**src/rtl/keypad_pkg.sv**
```systemverilog
// Shared types and helpers for the keypad debounce front-end:
// key width, FSM state encoding and one-hot decode helpers.
package keypad_pkg;

    localparam int unsigned KEY_W  = 4;
    localparam int unsigned CODE_W = 2;

    typedef enum logic [0:0] {
        ST_IDLE = 1'b0,
        ST_HELD = 1'b1
    } kp_state_e;

    function automatic logic is_onehot(input logic [KEY_W-1:0] v);
        return (v != {KEY_W{1'b0}}) && ((v & (v - KEY_W'(1))) == {KEY_W{1'b0}});
    endfunction

    // Only meaningful for a one-hot argument; bits are OR-ed so no priority logic is built.
    function automatic logic [CODE_W-1:0] onehot_to_index(input logic [KEY_W-1:0] oh);
        logic [CODE_W-1:0] idx;
        idx = {CODE_W{1'b0}};
        for (int i = 0; i < int'(KEY_W); i++) begin
            idx = idx | (oh[i] ? CODE_W'(i) : {CODE_W{1'b0}});
        end
        return idx;
    endfunction

endpackage

```
**src/rtl/key_debounce_cell.sv**
```systemverilog
// One push-button lane: two-flop synchroniser followed by a saturating
// stability counter that commits a new debounced level after a full quiet run.
module key_debounce_cell #(
    parameter int unsigned DEBOUNCE_CYCLES = 1000000,
    parameter int unsigned CNT_W           = 20
) (
    input  logic clk,
    input  logic reset,
    input  logic raw_in,
    output logic db_out
);

    localparam logic [CNT_W-1:0] CNT_LAST = CNT_W'(DEBOUNCE_CYCLES - 1);
    localparam logic [CNT_W-1:0] CNT_ZERO = {CNT_W{1'b0}};

    logic             sync1_q, sync1_d;
    logic             sync2_q, sync2_d;
    logic             db_q, db_d;
    logic [CNT_W-1:0] cnt_q, cnt_d;

    // Next-state: any sample agreeing with the committed level restarts the run.
    always_comb begin
        sync1_d = raw_in;
        sync2_d = sync1_q;
        db_d    = db_q;
        cnt_d   = CNT_ZERO;
        if (sync2_q == db_q) begin
            cnt_d = CNT_ZERO;
        end else if (cnt_q == CNT_LAST) begin
            db_d  = sync2_q;
            cnt_d = CNT_ZERO;
        end else begin
            cnt_d = cnt_q + CNT_W'(1);
        end
    end

    // Lane state registers.
    always_ff @(posedge clk) begin
        if (reset) begin
            sync1_q <= 1'b0;
            sync2_q <= 1'b0;
            db_q    <= 1'b0;
            cnt_q   <= CNT_ZERO;
        end else begin
            sync1_q <= sync1_d;
            sync2_q <= sync2_d;
            db_q    <= db_d;
            cnt_q   <= cnt_d;
        end
    end

    assign db_out = db_q;

endmodule

```
**src/rtl/keypad_debounce.sv**
```systemverilog
// Keypad front-end: debounces four buttons and emits at most one clean
// one-hot key event per press, flagging ambiguous simultaneous presses.
module keypad_debounce
    import keypad_pkg::*;
#(
    parameter int unsigned DEBOUNCE_CYCLES = 1000000,
    parameter int unsigned CNT_W           = 20
) (
    input  logic              clk,
    input  logic              reset,
    input  logic [KEY_W-1:0]  raw_key,
    input  logic              en,
    output logic [KEY_W-1:0]  key,
    output logic [CODE_W-1:0] key_code,
    output logic              key_valid,
    output logic              multi_err,
    output logic              busy
);

    logic [KEY_W-1:0]  db_s;
    logic              db_any_s;

    kp_state_e         state_q, state_d;
    logic [KEY_W-1:0]  key_q, key_d;
    logic [CODE_W-1:0] key_code_q, key_code_d;
    logic              key_valid_q, key_valid_d;
    logic              multi_err_q, multi_err_d;
    logic              busy_q, busy_d;

    for (genvar g = 0; g < int'(KEY_W); g++) begin : g_cell
        key_debounce_cell #(
            .DEBOUNCE_CYCLES (DEBOUNCE_CYCLES),
            .CNT_W           (CNT_W)
        ) u_cell (
            .clk    (clk),
            .reset  (reset),
            .raw_in (raw_key[g]),
            .db_out (db_s[g])
        );
    end

    assign db_any_s = (db_s != {KEY_W{1'b0}});

    // State register.
    always_ff @(posedge clk) begin
        if (reset) begin
            state_q <= ST_IDLE;
        end else begin
            state_q <= state_d;
        end
    end

    // Next-state: HELD lasts until every debounced key is released.
    always_comb begin
        state_d = state_q;
        case (state_q)
            ST_IDLE: begin
                if (db_any_s) begin
                    state_d = ST_HELD;
                end else begin
                    state_d = ST_IDLE;
                end
            end
            ST_HELD: begin
                if (db_any_s) begin
                    state_d = ST_HELD;
                end else begin
                    state_d = ST_IDLE;
                end
            end
            default: state_d = ST_IDLE;
        endcase
    end

    // Output decode: events only on the IDLE->HELD transition and only when enabled.
    always_comb begin
        key_d       = {KEY_W{1'b0}};
        key_code_d  = {CODE_W{1'b0}};
        key_valid_d = 1'b0;
        multi_err_d = 1'b0;
        busy_d      = db_any_s;
        case (state_q)
            ST_IDLE: begin
                if (db_any_s && en) begin
                    if (is_onehot(db_s)) begin
                        key_d       = db_s;
                        key_code_d  = onehot_to_index(db_s);
                        key_valid_d = 1'b1;
                    end else begin
                        multi_err_d = 1'b1;
                    end
                end else begin
                    key_valid_d = 1'b0;
                end
            end
            ST_HELD: begin
                key_valid_d = 1'b0;
            end
            default: begin
                key_valid_d = 1'b0;
            end
        endcase
    end

    // Output registers.
    always_ff @(posedge clk) begin
        if (reset) begin
            key_q       <= {KEY_W{1'b0}};
            key_code_q  <= {CODE_W{1'b0}};
            key_valid_q <= 1'b0;
            multi_err_q <= 1'b0;
            busy_q      <= 1'b0;
        end else begin
            key_q       <= key_d;
            key_code_q  <= key_code_d;
            key_valid_q <= key_valid_d;
            multi_err_q <= multi_err_d;
            busy_q      <= busy_d;
        end
    end

    assign key       = key_q;
    assign key_code  = key_code_q;
    assign key_valid = key_valid_q;
    assign multi_err = multi_err_q;
    assign busy      = busy_q;

endmodule

```
**config.mk**
```make
export PLATFORM = ihp-sg13g2
export DESIGN_NAME = keypad_debounce
export DESIGN_NICKNAME = d
export VERILOG_FILES = /design/src/rtl/keypad_pkg.sv /design/src/rtl/key_debounce_cell.sv /design/src/rtl/keypad_debounce.sv
export SDC_FILE = /design/constraint.sdc
export NUM_CORES = 1
export LEC_CHECK = 0
export BUFFER_PORTS_ARGS = -buffer_cell sg13g2_buf_2
export CORE_ASPECT_RATIO = 1.25
export CORE_MARGIN = 30
export CORE_UTILIZATION = 29
export DETAILED_ROUTE_END_ITERATION = 8
export PLACE_DENSITY_LB_ADDON = 0.1
export SYNTH_ARGS = -nofsm -noshare
export SYNTH_HDL_FRONTEND = slang
export SYNTH_SLANG_ARGS = --single-unit
```
**constraint.sdc**
```tcl
create_clock -name clk -period 3.8 [get_ports clk]
set_input_delay 0.76 -clock clk [delete_from_list [all_inputs] [get_ports clk]]
set_output_delay 0.76 -clock clk [all_outputs]
set_load 0.02 [all_outputs]
```
==> metrics.cfg, run 1 <==
[outcome]
failed_checks=max-fanout violations
outcome=finished, violations left

[pwr]
power_density_mw_per_mm2=240.0
power.share.clock_pct=39.6
pwr-share-comb_pct=1.0
p_switching_mw=0.3452
swShare_pct=14.17
peakVddDrop_uv=2879
leakagePower_nw=1216
seqPwrFrac_pct=59.4
intPower_mw=2.089

[die]
coreArea_sq_mm=0.02903
nWellTaps=0
io_pins=16
dieHeight_um=252.9
die_x_um=214.3
initial_core_util_pct=29.72
num_rows=50
die_area_sq_mm=0.05419

[sta]
finClkSkew_ns=0.003797
timing.hold.ws_ns=0.2572
finalHoldViolCount=0
worstMarginPinSlew_ns=0.3699
fanout_violations=1
drv_slew=0
rsz0062_at_grt=no
setup_viol=0
finalCritPeriodShare_pct=45.41
fmax_ghz=0.5795
relSlewSlack_pct=85.25
tns_ns=0
finalCriticalPeriod_ns=1.725

[synth]
avgSynthCellArea_sq_um=18.64
ys_warn_count=1
synth_area_sq_mm=0.008629
synthCells=463
synth_cell_type_count=28
ys_seq_area_share_pct=57.34
synth-seq-cells=101

[clock_tree]
cts_resized=0
hold_buffers=0
cts_buffer_depth=2
htree_num_levels=4
clk_pin_slew_ns=0.03
cts.sink_count=101
cts_buffers=17
cts_tree=built
clk_latency_ns=0.30
cts_setup_buffers=0
cts-root-buf=buf_8

[detailed_routing]
wirelength_um=11410
antenna_left=0
vias=2995
drt_iter0_drc=125
vias_per_cell=5.042
drc_errors=0
drtPass1Iterations=4
wl_per_cell_um=19.21

[worst_setup_path]
reg2reg_depth=8
critPathRequiredTime_ns=3.99
end_kind=flip-flop
cp_max_fo=6
crit_arrival_ns=1.91
crit_type=flip-flop to flip-flop
critPathLaunchType=flip-flop

[layout]
fin_nets=592
area_growth_pct=17.60
layout_common_cells=dfrbpq_1, tiehi, nor2_1, xor2_1, xnor2_1
drive_above_1_share_pct=6.397
antenna_cells=0
final_util_pct=34.96

[global_routing]
grt_antenna_before_repair=0
grt_overflow=0
grt_pass1_wl_um=19170
grt_usage_pct=3.052
grt_max_degree=17
grt_pass1_vias=3220

[hold_path]
min_path_cells=1
hp-class=flip-flop to flip-flop

[place]
io_buffers=15
place_hpwl_um=8362
place_congestion=0.4676

[run]
maxCapViolations=0

-- per-layer routing --
| layer | global-route usage, % | wire length [um] |
|---|---|---|
| Metal3 | 4.699 | 4722 |
| Metal2 | 7.793 | 6634 |
| Metal5 | 0 | 0 |
| Metal4 | 0 | 54 |
-- synthesized netlist by cell type --
library cell	instances	share of area, %
a21o_1	1	0.15
a21oi_1	1	0.11
and2_1	15	1.6
and3_1	5	0.74
and3_2	1	0.15
and4_1	6	1.0
buf_1	11	0.93
buf_2	10	1.1
buf_4	2	0.34
buf_8	2	0.55
dfrbpq_1	101	57
inv_1	10	0.63
mux2_1	4	0.84
nand2_1	31	2.6
nand2b_1	4	0.42
nand3_1	27	2.8
nand4_1	21	2.6
nor2_1	87	7.3
nor2_2	1	0.13
nor2b_1	21	2.2
nor3_1	3	0.32
nor3_2	2	0.38
nor4_1	11	1.4
nor4_2	2	0.50
o21ai_1	3	0.32
tiehi	1	0.084
xnor2_1	32	5.4
xor2_1	48	8.1
-- metrics by stage --
step / instances / instance area (sq um) / total power [mW] / worst slack, ns
after floorplan: 563 / 9355 / 1.479 / 2.315
after global placement: 566 / 9339 / 1.483 / 1.969
after detailed placement: 566 / 9339 / 1.483 / 1.929
after CTS: 594 / 10150 / 2.463 / 2.016
after global routing: 594 / 10150 / 2.510 / 1.835
final: 594 / 10150 / 2.435 / 2.075
-- final timing paths --
kind                                                 from                    endpoint  slack, ns
worst min register to register   g_cell[1].u_cell.sync1_q    g_cell[1].u_cell.sync2_q       0.26
worst max register to register  g_cell[3].u_cell.cnt_q[0]  g_cell[3].u_cell.cnt_q[15]       2.07
worst min-delay path             g_cell[1].u_cell.sync1_q    g_cell[1].u_cell.sync2_q       0.26
worst max-delay path            g_cell[3].u_cell.cnt_q[0]  g_cell[3].u_cell.cnt_q[15]       2.07
-- power groups by stage --
stage / clock [mW] / sequential, mW / combinational, mW
CTS: 0.995 / 1.45 / 0.0235
global placement: 0 / 1.46 / 0.0234
global route: 1.04 / 1.44 / 0.0288
finish: 0.965 / 1.45 / 0.0241
detailed placement: 0 / 1.46 / 0.0234
floorplan: 0 / 1.46 / 0.0206
-- worst max-delay path, cell delays in order, from the launching register on --
cell and delay, ns:
dfrbpq_1 0.22, nand4_1 0.30, nor2_1 0.21, nand4_1 0.21
nand2_1 0.17, buf_1 0.17, buf_1 0.14, buf_1 0.14
nor2_1 0.05
-- area by class of cell --
class                           count  area [sq um]
Clock inverter                     11         59.88
Sequential cell                   101          4948
Inverter                           10         54.43
Tie cell                          101         733.0
Clock buffer                       17         749.3
Multi-Input combinational cell    326          3373
Timing Repair Buffer               28         230.4
Fill cell                        1862         18880
-- kinds of logic (layout without fill, tap and decap cells) --
logic type,Yosys count,count (layout),share of synthesized area (%)
AND/OR/NAND/NOR,237,237,24.22
flip-flops,101,101,57.34
XOR/XNOR,80,80,13.46
buffers and inverters,35,66,3.490
AO/OA/AOI/OAI,5,5,0.5677
multiplexers,4,4,0.8410
other,1,101,0.08410
-- sequential cells by signal, summed over array words and instances, names as in the netlist --
register,flops
g_cell.u_cell.sync2_q,4
g_cell.u_cell.db_out,4
g_cell.u_cell.cnt_q,80
key_valid,1
g_cell.u_cell.sync1_q,4
key,4
key_code,2
state_q,1
multi_err,1
Power figures use the tool's default switching activity.
==> run 2, diff against run 1 <==
--- a/config.mk
+++ b/config.mk
@@ -5,6 +5,7 @@
 export SDC_FILE = /design/constraint.sdc
 export NUM_CORES = 1
 export LEC_CHECK = 0
+export ABC_AREA = 1
 export BUFFER_PORTS_ARGS = -buffer_cell sg13g2_buf_2
 export CORE_ASPECT_RATIO = 1.25
 export CORE_MARGIN = 30
==> constraint.sdc (replaced) <==
create_clock -name clk -period 1.6 [get_ports clk]
set_input_delay 0.32 -clock clk [delete_from_list [all_inputs] [get_ports clk]]
set_output_delay 0.32 -clock clk [all_outputs]
set_load 0.02 [all_outputs]
==> run 2 against run 1 <==
  * The run still ends with max-fanout violations unresolved
  * Clock power is 140% higher
  * Global-route usage is 0.088 points higher
  * Cell count increased by 18%
  * Largest cell class unchanged
  * Highest routed layer unchanged
==> metrics.cfg, run 2 <==
[synth]
synth_area_sq_mm=0.008187
yosys_most_used_dff=dfrbpq_1
yosysMostFrequentCell=dfrbpq_1
synth-seq-cells=101
synthTopCellsByCount=dfrbpq_1, nor2_1, inv_1
ys_seq_area_share_pct=60.44
synth.area.top_cells=dfrbpq_1, nor2_1, nor3_1, inv_1, nand2_1
avgSynthCellArea_sq_um=16.54
ys_warn_count=1
synth_area_leader_cell=dfrbpq_1
synthCells=495
yosys.area.top_type_share_pct=60.44
synth_cell_type_count=21

[sta]
rsz0062_at_grt=yes
finalCritPeriodShare_pct=97.94
finalCriticalPeriod_ns=1.567
finClkSkew_ns=0.007345
drv_slew=0
worstMarginPinSlew_ns=0.2448
fanout_violations=1
setup_viol=0
finalHoldViolCount=0
relSlewSlack_pct=90.24
tns_ns=0
fmax_ghz=0.6382

[pwr]
seqPwrFrac_pct=59.5
p_switching_mw=0.8101
pwr-share-comb_pct=1.1
power.share.clock_pct=39.5
peakVddDrop_uv=9022
power_density_mw_per_mm2=553.4
swShare_pct=14.03
intPower_mw=4.964
finalPower_mw=5.775
leakagePower_nw=1115

[hold_path]
whs_endpoint=g_cell[0].u_cell.sync1_q
min_path_cells=2
min_from=raw_key[0]
hp-class=input port to flip-flop

[detailed_routing]
vias=3353
drt_iter0_drc=116
wl_per_cell_um=16.35
vias_per_cell=4.804
wl_metal3_um=4791
routed-wl-metal4_um=42
wirelength_um=11410
drc_errors=0
drtPass1Iterations=4
antenna_left=0
metal2Wirelength_um=6575

[die]
num_rows=49
dieHeight_um=247.9
io_pins=16
die_area_sq_mm=0.05212
nWellTaps=0
initial_core_util_pct=29.51
coreArea_sq_mm=0.02774
die_x_um=210.3

[worst_setup_path]
timing.rr.start=g_cell[0].u_cell.cnt_q[0]
reg2reg_to=g_cell[0].u_cell.cnt_q[19]
end_kind=flip-flop
cp_max_fo=3
rrSetupSlack_ns=0.03
critPathRequiredTime_ns=1.78
critPathLaunchType=flip-flop
crit_arrival_ns=1.75
reg2reg_depth=16
crit_type=flip-flop to flip-flop

[layout]
layout_common_cells=tiehi, nor2_1, dfrbpq_1, inv_1, nor3_1
fin_nets=696
drive_above_1_share_pct=14.90
antenna_cells=0
fill_cells=1801
largest_reg_flops=80
max_flop_register=g_cell.u_cell.cnt_q
area_growth_pct=27.48
fin_cells=698
layout_commonest_cell=tiehi

[outcome]
outcome=finished, violations left
failed_checks=max-fanout violations

[place]
io_buffers=15
dp.cells=647
place_congestion=0.4826
place_hpwl_um=8508

[clock_tree]
cts-root-buf=buf_8
cts_buffers=17
htree_num_levels=4
cts_tree=built
cts_buffer_depth=2
clk_pin_slew_ns=0.03
clk_latency_ns=0.30
cts.sink_count=101

[global_routing]
grt_overflow=0
grt_pass1_vias=3510
grt_pass1_wl_um=19140
grt_antenna_before_repair=0
grt_usage_pct=3.140
grt_max_degree=17

[run]
maxCapViolations=0

## run 2: changes by cell type in the layout (fill, tap and decap cells not counted), sizes merged, moves of 7 or more
cell   before  now
nor3        5   83
inv        21   89
buf        45   97
xor2       48    0
xnor2      32    0
nand3      27   11
and2       15    0
nor2       88  101
a21oi       1   13
nand4      21   11
nand2      31   40
o21ai       3   10
## run 2: worst max-delay path by stage
stage	from	to	slack, ns	cells after the start
CTS	g_cell[0].u_cell.cnt_q[0]	g_cell[0].u_cell.cnt_q[18]	0.001	15
finish	g_cell[0].u_cell.cnt_q[0]	g_cell[0].u_cell.cnt_q[19]	0.03	16
global route	g_cell[0].u_cell.cnt_q[0]	g_cell[0].u_cell.cnt_q[18]	-0.12	15
floorplan	g_cell[1].u_cell.cnt_q[0]	g_cell[1].u_cell.cnt_q[18]	0.06	12
global placement	g_cell[0].u_cell.cnt_q[0]	g_cell[0].u_cell.cnt_q[17]	0.008	16
detailed placement	g_cell[0].u_cell.cnt_q[0]	g_cell[0].u_cell.cnt_q[17]	0.004	16
## run 2: layer usage
| layer | share of wire (%) | GRT usage [%] | vias up |
|---|---|---|---|
| Metal1 | - | - | 1980 |
| Metal2 | 58 | 7.806 | 1365 |
| Metal3 | 42 | 5.050 | 8 |
| Metal4 | 0.37 | 0 | 0 |
| Metal5 | 0 | 0 | - |
## run 2: cell type report
| class | count | area, sq um | share of cell area, % |
|---|---|---|---|
| clock buffers | 17 | 749.3 | 7.180 |
| clock inverters | 11 | 59.88 | 0.5737 |
| inverters | 78 | 431.8 | 4.138 |
| multi-input cells | 310 | 2852 | 27.33 |
| flip-flops and latches | 101 | 4964 | 47.57 |
| tie cells | 101 | 733.0 | 7.024 |
| repair buffers | 80 | 645.9 | 6.189 |
## run 2: per-stage QoR
| stage | util (%) | hold slack [ns] | setup slack [ns] | instance area [sq um] |
|---|---|---|---|---|
| floorplan | - | 0.2456 | 0.06440 | 8912 |
| global route | 37.62 | 0.1428 | -0.1160 | 10440 |
| global placement | 33.69 | 0.2512 | 0.008193 | 9346 |
| CTS | 36.78 | 0.1502 | 0.001354 | 10200 |
| detailed placement | 33.69 | 0.2495 | 0.004348 | 9346 |
| finish | 37.62 | 0.1738 | 0.03299 | 10440 |
## run 2: critical path, cell delays in order (launching register included)
cell	delay [ns]
dfrbpq_2	0.19
nand2_2	0.06
nor2b_2	0.06
nand2_2	0.06
nor2b_2	0.07
nand2_2	0.06
nor2b_2	0.07
nand2_2	0.06
nor3_2	0.12
nand2_2	0.08
nor2b_2	0.06
nand2_2	0.07
nor3_2	0.14
buf_2	0.12
nand3_1	0.09
nand2_1	0.05
nor2b_1	0.08
## run 2: kinds of logic after synthesis
kind of cell / after synthesis / share of synthesized area (%)
simple gates: 287 / 31.27
other cells: 1 / 0.08865
compound gates: 23 / 2.549
flops: 101 / 60.44
buf+inv: 83 / 5.652
## run 2: repair_timing
| action | 4_1_cts | 5_1_grt |
|---|---|---|
| pin swaps | 4 | 14 |
| hold buffers | 0 | 0 |
| gates resized for setup | 3 | 29 |
| endpoints found under the setup margin | 2 | 33 |
| setup buffers | 5 | 18 |
## run 2: power by group through the flow
stage	Sequential (mW)	Clock (mW)	Combinational [mW]
3_5_place_dp	3.46	0	0.0590
2_1_floorplan	3.46	0	0.0431
4_1_cts	3.43	2.36	0.0592
6_report	3.43	2.28	0.0621
3_3_place_gp	3.46	0	0.0591
5_1_grt	3.43	2.46	0.0736
==> run 3, diff against run 2 <==
--- a/config.mk
+++ b/config.mk
@@ -11,6 +11,7 @@
 export CORE_MARGIN = 30
 export CORE_UTILIZATION = 29
 export DETAILED_ROUTE_END_ITERATION = 8
+export GPL_TIMING_DRIVEN = 0
 export PLACE_DENSITY_LB_ADDON = 0.1
 export SYNTH_ARGS = -nofsm -noshare
 export SYNTH_HDL_FRONTEND = slang
==> run 3 against run 2 <==
  * Total power up 0.17%
  * Routed wire length up 15%
  * Design area up 5.3%
  * Global-route usage up 0.41 points
  * The flow finishes with violations (max-fanout violations, negative setup slack)
  * Critical path type unchanged
  * Register-to-register slack worse by 0.13 ns
  * Utilization up 2.0 points
  * Clock skew down 0.0038 ns
  * Sequential share of layout area down 2.4 points
  * Flip-flop and latch count unchanged
==> metrics.cfg, run 3 (same netlist as run 2, synthesis figures left out) <==
[outcome]
outcome=finished, violations left
failed_checks=max-fanout violations, negative setup slack

[sta]
timing.hold.ws_ns=0.1685
worstMarginPinSlew_ns=0.2169
drv_slew=0
fanout_violations=1
finClkSkew_ns=0.003570
finalCritPeriodShare_pct=105.9
finalCriticalPeriod_ns=1.694
rsz0062_at_grt=yes
fmax_ghz=0.5902
final.setup.worst_slack_ns=-0.09422
setup_viol=2
relSlewSlack_pct=91.35
finalHoldViolCount=0

[detailed_routing]
drc_errors=0
wirelength_um=13140
vias=3603
metal2Wirelength_um=8037
wl_metal3_um=4961
routed-wl-metal4_um=139
drtPass1Iterations=4
antenna_left=0
wl_per_cell_um=17.33
vias_per_cell=4.753
drt_iter0_drc=143

[pwr]
leakagePower_nw=1079
power_density_mw_per_mm2=526.5
peakVddDrop_uv=6915

[global_routing]
grt_overflow=0
grtUsagemetal4_pct=0
grt_antenna_before_repair=0
grt_pass1_wl_um=21440
grt_max_degree=17
grt_pass1_vias=3749
use_metal3_pct=5.187
gr-max-usage-layer=Metal2
use_metal2_pct=9.473
grt_usage_pct=3.546

[layout]
drive_above_1_share_pct=17.02
layout_commonest_cell=buf_1
postLayoutCellArea_sq_mm=0.01099
area_growth_pct=34.22
fill_cells=1808
max_flop_register=g_cell.u_cell.cnt_q
layout_common_cells=buf_1, tiehi, nor2_1, dfrbpq_1, inv_1
largest_reg_flops=80
seq_area_sq_mm=0.004966
multi_input_area_sq_mm=0.002901
final_util_pct=39.61
fin_nets=756
antenna_cells=0

[worst_setup_path]
endpoint=g_cell[1].u_cell.cnt_q[1]
cp_max_fo=2
reg2reg_depth=20
startpoint=g_cell[1].u_cell.cnt_q[0]
timing.rr.start=g_cell[1].u_cell.cnt_q[0]
reg2reg_to=g_cell[1].u_cell.cnt_q[1]
end_kind=flip-flop
rrSetupSlack_ns=-0.09
critPathRequiredTime_ns=1.77
critPathLaunchType=flip-flop
crit_arrival_ns=1.87
crit_type=flip-flop to flip-flop

[clock_tree]
hold_buffers=0
cts.sink_count=101
htree_num_levels=4
clk_latency_ns=0.30
clk_pin_slew_ns=0.03
cts_buffer_depth=2
cts_buffers=17
cts-root-buf=buf_8
cts_tree=built

[place]
io_buffers=14
place_hpwl_um=8639
post_dp_cell_area_sq_mm=0.009090
place_congestion=0.4827
dp_slack_ns=-0.3392

[run]
maxCapViolations=0

[die]
num_rows=49
io_pins=16
die_x_um=210.3
initial_core_util_pct=29.51
coreArea_sq_mm=0.02774
die_area_sq_mm=0.05212
dieHeight_um=247.9
nWellTaps=0

[hold_path]
hp-class=input port to flip-flop

==> run 3: per-layer routing <==
metal	part of all wire, %	up-vias
Metal5	0	-
Metal4	1.1	0
Metal2	61	1479
Metal3	38	24
Metal1	-	2100
==> run 3: worst min-delay path by stage <==
stage                                    startpoint  slack, ns  cells past startpoint                         to
final                                    raw_key[3]       0.17                      2   g_cell[3].u_cell.sync1_q
after global routing                     raw_key[2]       0.14                      2   g_cell[2].u_cell.sync1_q
after CTS                                raw_key[3]       0.15                      2   g_cell[3].u_cell.sync1_q
after detailed placement   g_cell[2].u_cell.sync1_q       0.25                      1   g_cell[2].u_cell.sync2_q
after global placement     g_cell[2].u_cell.sync1_q       0.25                      1   g_cell[2].u_cell.sync2_q
after floorplan           g_cell[0].u_cell.cnt_q[0]       0.25                      1  g_cell[0].u_cell.cnt_q[0]
==> run 3: power breakdown <==
part	internal (mW)	switching, mW
sequential	3.43	0.00333
combinational	0.0212	0.0497
clock	1.52	0.761
total	4.97	0.814
==> run 3: layout make-up <==
type	count	share of cell area, %
Tie cell	101	6.671
Sequential cell	101	45.19
Timing Repair Buffer	135	9.990
Buffer	5	0.3633
Multi-Input combinational cell	310	26.40
Inverter	78	4.013
Clock buffer	17	6.820
Clock inverter	11	0.5449
==> run 3: timing repair <==
action | 4_1_cts | 5_1_grt
pin swaps | 33 | 40
setup endpoints to repair | 46 | 59
setup buffers | 95 | 39
gates resized for setup | 21 | 47
==> run 3: per-stage QoR <==
stage	TNS, ns	total power [mW]	std cells
final	-0.1197	5.785	758
after global routing	-1.668	5.970	758
after CTS	-0.2123	5.849	739
after detailed placement	-12.50	3.521	616
after global placement	-7.083	3.519	609
after floorplan	0	3.507	595
==> run 3: worst max-delay path, cell delays in order (launching register included) <==
cell and delay [ns]:
dfrbpq_2 0.19, buf_1 0.07, buf_1 0.07, buf_1 0.08
buf_1 0.08, buf_1 0.07, buf_1 0.07, buf_1 0.06
buf_1 0.07, buf_1 0.08, buf_1 0.07, buf_1 0.07
buf_1 0.06, buf_1 0.06, buf_1 0.06, buf_1 0.07
buf_1 0.08, buf_1 0.08, buf_2 0.09, nor2_2 0.03
nor3_2 0.06
